===== config.mk =====
export PLATFORM = ihp-sg13g2
export DESIGN_NAME = shift_out_driver
export DESIGN_NICKNAME = d
export VERILOG_FILES = /design/src/rtl/shift_out_driver.sv
export SDC_FILE = /design/constraint.sdc
export NUM_CORES = 1
export LEC_CHECK = 0
export ABC_CLOCK_PERIOD_IN_PS = 1190
export BUFFER_PORTS_ARGS = -buffer_cell sg13g2_buf_4
export CORE_AREA = 20 20 83 86
export DETAILED_ROUTE_END_ITERATION = 10
export DIE_AREA = 0 0 103 106
export GPL_TIMING_DRIVEN = 0
export PLACE_DENSITY = 0.69
export SLEW_MARGIN = 10
export SYNTH_ARGS = -nofsm -noshare
export SYNTH_HDL_FRONTEND = slang
export SYNTH_SLANG_ARGS = --single-unit

===== constraint.sdc =====
create_clock -name clk -period 1.19 [get_ports clk]
set_input_delay 0.0595 -clock clk [delete_from_list [all_inputs] [get_ports clk]]
set_output_delay 0.0595 -clock clk [all_outputs]
set_load 0.01 [all_outputs]

===== src/rtl/shift_out_driver.sv =====
// Parallel-to-serial driver for a 74HC595-style chain.
// Shifts a captured word out MSB-first, then pulses the storage latch.
module shift_out_driver #(
   parameter int DIGITS  = 6,
   parameter int CLK_DIV = 4
) (
   input  logic              clk,
   input  logic              reset,
   input  logic [DIGITS-1:0] data_in,
   input  logic              load,
   output logic              busy,
   output logic              done,
   output logic              ser_data,
   output logic              ser_clk,
   output logic              ser_latch
);

   localparam int BW = $clog2(DIGITS) + 1;
   localparam int DW = $clog2(CLK_DIV) + 1;
   localparam logic [BW-1:0] BIT_LAST = BW'(DIGITS - 1);
   localparam logic [BW-1:0] BIT_ONE  = BW'(1);
   localparam logic [DW-1:0] DIV_LAST = DW'(CLK_DIV - 1);
   localparam logic [DW-1:0] DIV_ONE  = DW'(1);

   typedef enum logic [1:0] {
      IDLE,
      SHIFT_LO,
      SHIFT_HI,
      LATCH
   } state_t;

   state_t            state;
   logic [DIGITS-1:0] shreg;
   logic [BW-1:0]     bit_cnt;
   logic [DW-1:0]     div_cnt;
   logic              div_end;

   assign div_end = (div_cnt == DIV_LAST);

   // shreg holds only the bits not yet presented on ser_data
   always_ff @(posedge clk) begin
      if (!reset) begin
         state     <= IDLE;
         shreg     <= '0;
         bit_cnt   <= '0;
         div_cnt   <= '0;
         busy      <= 1'b0;
         done      <= 1'b0;
         ser_data  <= 1'b0;
         ser_clk   <= 1'b0;
         ser_latch <= 1'b0;
      end else begin
         done <= 1'b0;
         unique case (state)
            IDLE: begin
               if (load) begin
                  shreg    <= data_in << 1;
                  ser_data <= data_in[DIGITS-1];
                  bit_cnt  <= '0;
                  div_cnt  <= '0;
                  busy     <= 1'b1;
                  ser_clk  <= 1'b0;
                  state    <= SHIFT_LO;
               end
            end
            SHIFT_LO: begin
               if (div_end) begin
                  div_cnt <= '0;
                  ser_clk <= 1'b1;
                  state   <= SHIFT_HI;
               end else begin
                  div_cnt <= div_cnt + DIV_ONE;
               end
            end
            SHIFT_HI: begin
               if (div_end) begin
                  div_cnt <= '0;
                  ser_clk <= 1'b0;
                  if (bit_cnt == BIT_LAST) begin
                     ser_data  <= 1'b0;
                     ser_latch <= 1'b1;
                     state     <= LATCH;
                  end else begin
                     ser_data <= shreg[DIGITS-1];
                     shreg    <= shreg << 1;
                     bit_cnt  <= bit_cnt + BIT_ONE;
                     state    <= SHIFT_LO;
                  end
               end else begin
                  div_cnt <= div_cnt + DIV_ONE;
               end
            end
            LATCH: begin
               if (div_end) begin
                  div_cnt   <= '0;
                  ser_latch <= 1'b0;
                  busy      <= 1'b0;
                  done      <= 1'b1;
                  state     <= IDLE;
               end else begin
                  div_cnt <= div_cnt + DIV_ONE;
               end
            end
         endcase
      end
   end

endmodule


==> key figures, run 1 <==
Status
  – Status: complete, no violations

Global routing
  – First-pass GRT wire length: about 5000 um
  – Pin count of the biggest net entering global routing: 9
  – Vias in the first global route: 891
  – Congestion Overflow GR: 0
  – Antenna violations before repair: 0
  – GRT Total Usage: 4.161%

STA
  – Final hold violations: 0
  – Period utilization: between 90% and 100%
  – Fmax: ~890 MHz
  – Max-fanout violation count: 0
  – Worst Tran Pin Value: 0.1890 ns
  – RSZ-0062 raised after global routing: no
  – WHS: between 0.04 and 0.05 ns
  – Final Slew Violations: 0
  – Setup violators final: 0
  – Tmin final: 1.122 ns
  – Setup Skew: about 0.0038 ns
  – Slew headroom: 92.46%
  – Final worst setup slack: between 0.06 and 0.07 ns

Logic synthesis
  – Top cell type's share of synthesized area: between 50% and 60%
  – Distinct cells, synth: 25
  – Post-Syn Area: around 1800 sq um
  – FF+latch count, synth: 19
  – Area contributors post-synth: dfrbpq_1 50%, mux2_1 8.9%, nor3_1 5.9%
  – Yosys top cell by area: dfrbpq_1
  – Seq/Total Area, Yosys: 50.49%
  – Synthesized area per cell: approximately 17 sq um
  – Total of warnings raised by yosys: 1
  – Mapped Cells: roughly 110

Clock network
  – Clk buf depth: 2
  – CTS tree: done
  – Worst-path clk slew: approximately 0.060 ns
  – Clock sinks: 19
  – Num CTS Buffers: 5
  – H-tree depth: 2
  – Worst skew pair latency: roughly 0.19 ns
  – CTS root buf: buf_2

Setup path
  – Worst flop-to-flop path endpoint: shreg[5]
  – Crit. End Element: flip-flop
  – Crit path cell chain: inv_1 -> or2_1 -> o21ai_1 -> and2_1 -> buf_8 -> mux2_1
  – CP required: around 1.3 ns
  – Reg2reg start: state[1]
  – Critical path class: reg2reg
  – Crit start category: flip-flop
  – Worst path max stage delay: 0.27 ns
  – CP max-delay cell: dfrbpq_1
  – Critical Path Source: state[1]
  – CP Data Arrival Time: 1.19 ns
  – Worst Reg-to-Reg Cells: 6
  – Crit path to: shreg[5]
  – Worst-path maximum fanout: 7
  – FF-to-FF setup slack: 0.07 ns

Finish
  – Share of layout cells above drive strength 1: approximately 17%
  – Non-filler cells, final: 152
  – Commonest cells after routing, fill and taps aside: 19 x tiehi, 18 x dfrbpq_1, 14 x buf_4
  – NumNets Final: around 160
  – Synth-to-layout area growth: 22.93%
  – Commonest non-fill, non-tap cell in the layout: tiehi
  – FILL cells: 210
  – Ant. Diodes: 0

Floorplanning
  – Row cnt: 16
  – Core footprint: between 3000 and 4000 sq um
  – Die Ht: ~110 um
  – Die area: 10920 sq um
  – Initial Util: 48.85%
  – Die width: around 100 um
  – Ports: 14
  – Tap cell count: 0

Drt
  – WL Metal2: between 1500 and 2000 um
  – DR WL/cell: about 19 um
  – DRT iter0 DRCs: 59
  – Metal3 WL: 1223 um
  – DR WL Metal4: around 40 um
  – Vias/cell: roughly 5.4
  – Pre-Repair DR Iteration Count: 4
  – Routed Antenna Nets: 0
  – Total vias in the final route: around 820
  – Final wirelength: a little under 3000 um
  – DRC Markers: 0

Placed design
  – Pre-CTS setup slack: -0.02743 ns
  – GPL Wtd Cong: between 0.4 and 0.5
  – Placed cells: 145
  – Count of input and output buffers: 13
  – DP HPWL: between 2000 and 2500 um

Min path
  – Hold Crit Class: in2reg

Power
  – LEAKAGE: between 0.1 and 0.15 uW
  – Worst VDD drop: about 3000 uV
  – Total power: between 1000 and 1500 uW
  – Pwr/cell area: 540.7 nW/um^2

Flow run
  – Number of max-cap violations: 0
==> worst max-delay path: cells and delay by family, from the launching register on <==
family | cells | cell delay (ns)
flops | 1 | 0.27
simple gates | 2 | 0.28
buf+inv | 2 | 0.21
compound gates | 1 | 0.10
mux | 1 | 0.15
==> power breakdown <==
group / internal [uW] / switching, uW / total, uW
logic: 55.5 / 47.0 / 103
clock network: 86.2 / 138 / 224
registers: 887 / 11.3 / 899
==> metal layers <==
layer	vias up	share of wire (%)	GRT usage (%)
Metal5	-	0	0
Metal4	0	1.4	0
Metal3	11	41	6.188
Metal2	354	57	11.22
Metal1	457	-	-
==> synthesized netlist by cell type (all sizes together) <==
library cell / instances
nand3b: 1
a21o: 3
and3: 1
nor2b: 2
a22oi: 1
o21ai: 5
dfrbpq: 19
a221oi: 1
nand4: 2
nor3: 12
a21oi: 10
and2: 10
or4: 1
nand2: 8
nand2b: 3
buf: 4
tiehi: 1
mux2: 9
nor2: 10
inv: 5
or2: 3
==> state kept, by name, indices dropped and copies added, names as in the netlist <==
signal and flops:
busy 1, ser_data 1, state 2, ser_latch 1, ser_clk 1, bit_cnt 4
div_cnt 3, shreg 5, done 1
==> stage by stage <==
stage          cell area [sq um]  TNS [ns]  utilization, %
3_3_place_gp                2163  -0.05028           57.31
2_1_floorplan               1974         0               -
4_1_cts                     2252         0           59.66
5_1_grt                     2266         0           60.05
3_5_place_dp                2185   -0.1211           57.88
6_report                    2266         0           60.05
==> worst min-delay path by stage <==
stage,slack (ns),depth (start not counted),start,end
after floorplan,0.16,2,load,shreg[1]
after global placement,0.25,3,data_in[0],shreg[1]
after detailed placement,0.24,3,data_in[0],shreg[1]
after CTS,0.03,3,data_in[0],shreg[1]
after global routing,0.03,3,data_in[0],shreg[1]
final,0.04,3,data_in[0],shreg[1]
==> cell families (layout without fill, tap and decap cells) <==
logic type / Yosys count / count (layout) / synth area share (%)
flip-flops: 19 / 19 / 50.49
other: 1 / 19 / 0.3937
buffers and inverters: 9 / 32 / 4.036
AO/OA/AOI/OAI: 20 / 20 / 10.92
AND/OR/NAND/NOR: 53 / 53 / 25.30
multiplexers: 9 / 9 / 8.858
==> what timing repair did <==
action / CTS / global route
resized for setup: 2 / 3
setup buffers: 1 / 0
pin swaps: 1 / 0
setup endpoints to repair: 6 / 3
cloned: 0 / 0
hold buffers: 0 / 0
==> area by class of cell <==
class / instances / area [sq um] / share of cell area, %
multi-input cells: 82 / 845.5 / 37.31
clock buffers: 5 / 45.36 / 2.002
inverters: 5 / 29.03 / 1.281
clock inverters: 1 / 5.443 / 0.2402
repair buffers: 17 / 225.0 / 9.928
plain buffers: 4 / 45.36 / 2.002
flip-flops and latches: 19 / 932.6 / 41.15
tie cells: 19 / 137.9 / 6.085
(Power assumes the default switching activity.)
==> inputs of run 2 (changes only) <==
Settings changed: ABC_AREA set to 1, PLACE_DENSITY 0.69 to 0.7.
==> key figures, run 2 <==
Status
  – Status: complete, no violations

Finish
  – Final Instance Area: around 2300 sq um
  – Share of layout cells above drive strength 1: around a quarter
  – Top reg by flops: shreg
  – Top Registers: shreg (5), bit_cnt (4), div_cnt (3)
  – FILL cells: 200
  – Commonest cells after routing, fill and taps aside: 24 x nand2_1, 21 x nor2_1, 19 x tiehi
  – NumNets Final: between 150 and 200
  – Synth-to-layout area growth: 20.73%
  – Ant. Diodes: 0
  – Max reg flops: 5
  – Final design utilization: between 60% and 70%
  – Commonest non-fill, non-tap cell in the layout: nand2_1

Floorplanning
  – Row cnt: 16
  – Initial Util: between 50% and 60%
  – Die width: a little over 100 um
  – Die Ht: around 110 um
  – Core footprint: about 3800 sq um
  – Tap cell count: 0
  – Ports: 14
  – Die area: around 11000 sq um

Setup path
  – CP required: about 1.3 ns
  – Worst path max stage delay: between 0.2 and 0.25 ns
  – Most Frequent Cell on Critical Path: nand2_2
  – CP Data Arrival Time: 1.16 ns
  – Top delay family on crit path: simple AND/OR/NAND/NOR gates
  – CP max-delay cell: dfrbpq_1
  – Crit path cell chain: nand2_2 -> nor2_2 -> nand2_2 -> a21oi_2 -> buf_8 -> buf_2 -> nand2_2 -> nand2_1 -> nor2_2
  – Crit. End Element: flip-flop
  – Crit start category: flip-flop
  – Worst-path maximum fanout: 8
  – Critical path class: reg2reg
  – CP bufs+invs: 2

Logic synthesis
  – Yosys top cell by area: dfrbpq_1
  – Mapped Cells: approximately 130
  – Main synth FF type: dfrbpq_1
  – FF+latch count, synth: 19
  – Area contributors post-synth: dfrbpq_1 48%, nand2_1 9.0%, nor2_1 7.8%
  – Synthesized area per cell: between 10 and 15 sq um
  – Top post-synthesis cells by count: 24 x nand2_1, 21 x nor2_1, 19 x dfrbpq_1
  – Most numerous cell in the Yosys netlist: nand2_1
  – Total of warnings raised by yosys: 1
  – Top cell type's share of synthesized area: about 48%
  – Distinct cells, synth: 20
  – Post-Syn Area: 1943 sq um
  – Seq/Total Area, Yosys: ~48%

Clock network
  – Num CTS Buffers: 5
  – CTS tree: done
  – CTS root buf: buf_2
  – Clk buf depth: 2
  – Worst skew pair latency: 0.19 ns
  – Clock sinks: 19
  – Worst-path clk slew: roughly 0.060 ns
  – H-tree depth: 2

Power
  – Worst VDD drop: 4789 uV
  – LEAKAGE: between 0.1 and 0.15 uW
  – Pwr/cell area: between 600 and 700 nW/um^2

STA
  – Fmax: between 900 and 1000 MHz
  – Slew headroom: between 90% and 100%
  – Max-fanout violation count: 0
  – Total negative slack: 0 ns
  – Worst Tran Pin Value: 0.1653 ns
  – Final hold violations: 0
  – Setup violators final: 0
  – Setup Skew: between 0.002 and 0.0025 ns
  – Period utilization: about nine tenths
  – Tmin final: between 1 and 1.5 ns
  – Final Slew Violations: 0

Placed design
  – DP Area: between 2000 and 2500 sq um
  – GPL Wtd Cong: just under 0.5
  – DP HPWL: about 2300 um
  – Count of input and output buffers: 12

Flow run
  – Number of max-cap violations: 0

Min path
  – Hold Crit Class: in2reg

Drt
  – Pre-Repair DR Iteration Count: 3
  – DR WL/cell: about 17 um
  – Vias/cell: a little under 5
  – DRC Markers: 0
  – Total vias in the final route: approximately 870
  – DRT iter0 DRCs: 75
  – Final wirelength: 2965 um
  – Routed Antenna Nets: 0

Global routing
  – Pin count of the biggest net entering global routing: 9
  – Congestion Overflow GR: 0
  – First-pass GRT wire length: 4960 um
  – Antenna violations before repair: 0
  – Vias in the first global route: 900
  – GRT Total Usage: 4.171%
[run 2: cells by family after synthesis]
group                     Yosys count  share of synthesized area, %
and+or+nand+nor                    82                         35.85
buffers and inverters              14                         6.162
muxes                               1                        0.9337
other                               1                        0.3735
DFF                                19                         47.90
xor gates and xnor gates            1                        0.7470
AOI/OAI and AO/OA                  16                         8.030
[run 2: report_power, final]
part	internal (uW)	total (uW)	switching [uW]
Sequential	940	972	32.0
Clock	86.0	222	136
Combinational	132	287	155
[run 2: metal layers]
metal   wire (um)  track usage, %  share of wire, %
Metal2       1676           11.49                57
Metal3       1251           6.024                42
Metal4         36               0               1.2
Metal5          0               0                 0
[run 2: final timing paths]
path	slack, ns	depth (start not counted)	end	startpoint
max	0.12	9	shreg[3]	div_cnt[1]
min	0.02	3	shreg[2]	reset
max reg2reg	0.12	9	shreg[3]	div_cnt[1]
min reg2reg	0.31	2	busy	busy
[run 2: worst min-delay path, delay by kind of cell]
family | cells | cell delay, ns
buf+inv | 1 | 0.07
simple gates | 2 | 0.07
[run 2: layout make-up]
| cell class | count | area, sq um | area share, % |
|---|---|---|---|
| inverters | 11 | 63.50 | 2.707 |
| plain buffers | 3 | 56.25 | 2.398 |
| clock buffers | 5 | 45.36 | 1.933 |
| flip-flops and latches | 19 | 932.6 | 39.75 |
| multi-input cells | 100 | 885.4 | 37.74 |
| clock inverters | 1 | 5.443 | 0.2320 |
| repair buffers | 18 | 219.5 | 9.358 |
| tie cells | 19 | 137.9 | 5.878 |
[run 2: per-stage QoR]
step,setup slack (ns),power (uW),hold slack [ns],cells
6_report,0.1172,1482,0.02411,176
5_1_grt,-0.0007784,1551,0.005617,176
4_1_cts,0.07083,1481,0.01921,173
3_5_place_dp,0.01367,1263,0.2298,167
3_3_place_gp,0.2328,1250,0.2266,164
2_1_floorplan,0.3407,1192,0.1740,152
[run 2: what timing repair did]
action,4_1_cts,5_1_grt
hold buffers,0,0
gates resized for setup,1,1
setup endpoints to repair,2,4
setup buffers,0,3
pin swaps,0,1
==> inputs of run 3 (changes only) <==
Settings changed: CORE_AREA 20 20 83 86 to unset, CORE_MARGIN set to 20, CORE_UTILIZATION set to 50, DIE_AREA 0 0 103 106 to unset, PLACE_DENSITY 0.7 to 0.71.
==> key figures, run 3 (synthesis gave the netlist of run 2 again) <==
Floorplanning
  – Die width: ~100 um
  – Row cnt: 15
  – Initial Util: roughly 55%
  – Tap cell count: 0
  – Die Ht: around 100 um
  – Core footprint: 3511 sq um
  – Ports: 14
  – Die area: 10470 sq um

STA
  – Worst Tran Pin Value: approximately 0.17 ns
  – Total negative slack: 0 ns
  – Setup violators final: 0
  – Fmax: just over 900 MHz
  – Setup Skew: around 0.0087 ns
  – Tmin final: between 1 and 1.5 ns
  – Period utilization: 92.23%
  – Final hold violations: 0
  – Final Slew Violations: 0
  – Max-fanout violation count: 0
  – Slew headroom: around 93%

Flow run
  – Number of max-cap violations: 0

Finish
  – Commonest non-fill, non-tap cell in the layout: nand2_1
  – Synth-to-layout area growth: 21.01%
  – Ant. Diodes: 0
  – Share of layout cells above drive strength 1: approximately 25%
  – Final Instance Area: roughly 2400 sq um
  – Top reg by flops: shreg
  – Max reg flops: 5
  – Final design utilization: 66.98%
  – NumNets Final: ~190
  – FILL cells: around 180
  – Reg area: 930.8 sq um
  – Commonest cells after routing, fill and taps aside: 24 x nand2_1, 21 x nor2_1, 19 x dfrbpq_1, 19 x tiehi
  – Top Registers: shreg (5), bit_cnt (4), div_cnt (3)
  – Multi-input logic area: approximately 900 sq um

Power
  – LEAKAGE: around 0.084 uW
  – Pwr/cell area: roughly 640 nW/um^2
  – Worst VDD drop: 6794 uV
  – P_int: about 1200 uW
  – Switch share: roughly 22%
  – Power share of the combinational group: 20.1%
  – Sequential power share: roughly two thirds
  – Switch Pwr: around 330 uW
  – Clock share of power: between 10% and 20%

Drt
  – DRC Markers: 0
  – DR WL/cell: 17.58 um
  – Final wirelength: between 3000 and 4000 um
  – DRT iter0 DRCs: 56
  – WL Metal2: ~1800 um
  – Pre-Repair DR Iteration Count: 4
  – Routed Antenna Nets: 0
  – Metal3 WL: ~1300 um
  – DR WL Metal4: around 60 um
  – Vias/cell: about 5
  – Total vias in the final route: 905

Setup path
  – Worst path max stage delay: 0.24 ns
  – Crit. End Element: flip-flop
  – Crit path cell chain: nor2_2 -> nand2_2 -> a21oi_2 -> buf_8 -> buf_2 -> nor2_1 -> nor2_1
  – CP Data Arrival Time: between 1 and 1.5 ns
  – Most Frequent Cell on Critical Path: nor2_1
  – Crit start category: flip-flop
  – CP max-delay cell: dfrbpq_1
  – Worst-path maximum fanout: 8
  – CP required: ~1.3 ns
  – Critical path class: reg2reg

Placed design
  – DP Area: between 2000 and 2500 sq um
  – DP HPWL: 2446 um
  – Count of input and output buffers: 12
  – GPL Wtd Cong: around 0.48

Global routing
  – Metal4 Usage GRT: 0%
  – Vias in the first global route: ~950
  – Congestion Overflow GR: 0
  – Metal3 usage: around 6.6%
  – Pin count of the biggest net entering global routing: 9
  – First-pass GRT wire length: between 5000 and 6000 um
  – GRT Total Usage: 4.509%
  – Antenna violations before repair: 0
  – Busiest metal layer after global routing: Metal2
  – Metal2 global-route usage: between 10% and 20%

Min path
  – Hold Crit Class: in2reg

Clock network
  – Hold_buf cts: 0
  – Num CTS Buffers: 5
  – Worst skew pair latency: approximately 0.19 ns
  – Worst-path clk slew: 0.06 ns
  – Clock sinks: 19
  – H-tree depth: 2
  – Clk buf depth: 2
  – CTS tree: done
  – CTS root buf: buf_2

Status
  – Status: complete, no violations
==> run 3: changes by cell type in the layout (fill, tap and decap cells not counted), sizes merged <==
cell | previous run | this run
buf | 26 | 27
==> run 3: worst paths after layout <==
path         endpoint  cells after the start  slack [ns]      from
max          shreg[2]                      7        0.09  state[1]
min          shreg[5]                      3        0.03     reset
max reg2reg  shreg[2]                      7        0.09  state[1]
min reg2reg      busy                      2        0.31      busy
==> run 3: cell type report <==
class	instances	area share (%)
Sequential cell	19	39.58
Multi-Input combinational cell	100	37.65
Timing Repair Buffer	19	9.645
Tie cell	19	5.864
Inverter	11	2.701
Buffer	3	2.392
Clock buffer	5	1.929
Clock inverter	1	0.2315
==> run 3: worst max-delay path, delay by kind of cell, from the launching register on <==
kind | cells | cell delay (ns)
buffers and inverters | 2 | 0.22
AOI/OAI and AO/OA | 1 | 0.12
DFF | 1 | 0.24
and+or+nand+nor | 4 | 0.39
==> run 3: power by group through the flow <==
stage / registers [uW] / logic, uW / clock network, uW
after floorplan: 980 / 212 / 0
after global placement: 984 / 265 / 0
after detailed placement: 987 / 278 / 0
after CTS: 972 / 279 / 232
after global routing: 975 / 336 / 258
final: 973 / 300 / 221
==> run 3: per-layer routing <==
layer | vias to the layer above | part of all wire (%)
Metal2 | 393 | 56
Metal4 | 0 | 1.9
Metal1 | 502 | -
Metal3 | 10 | 42
Metal5 | - | 0
==> run 3: per-stage QoR <==
| step | worst slack (ns) | hold slack [ns] | total power, uW | instances |
|---|---|---|---|---|
| after floorplan | 0.3407 | 0.1740 | 1192 | 152 |
| after global placement | 0.2238 | 0.2259 | 1249 | 164 |
| after detailed placement | 0.02906 | 0.2317 | 1265 | 167 |
| after CTS | 0.004024 | 0.02576 | 1483 | 173 |
| after global routing | -0.01394 | 0.01190 | 1569 | 177 |
| final | 0.09245 | 0.03224 | 1494 | 177 |
==> run 3: what timing repair did <==
action                     CTS  global route
gates resized for setup      0             1
setup buffers                0             4
setup endpoints to repair    0             4
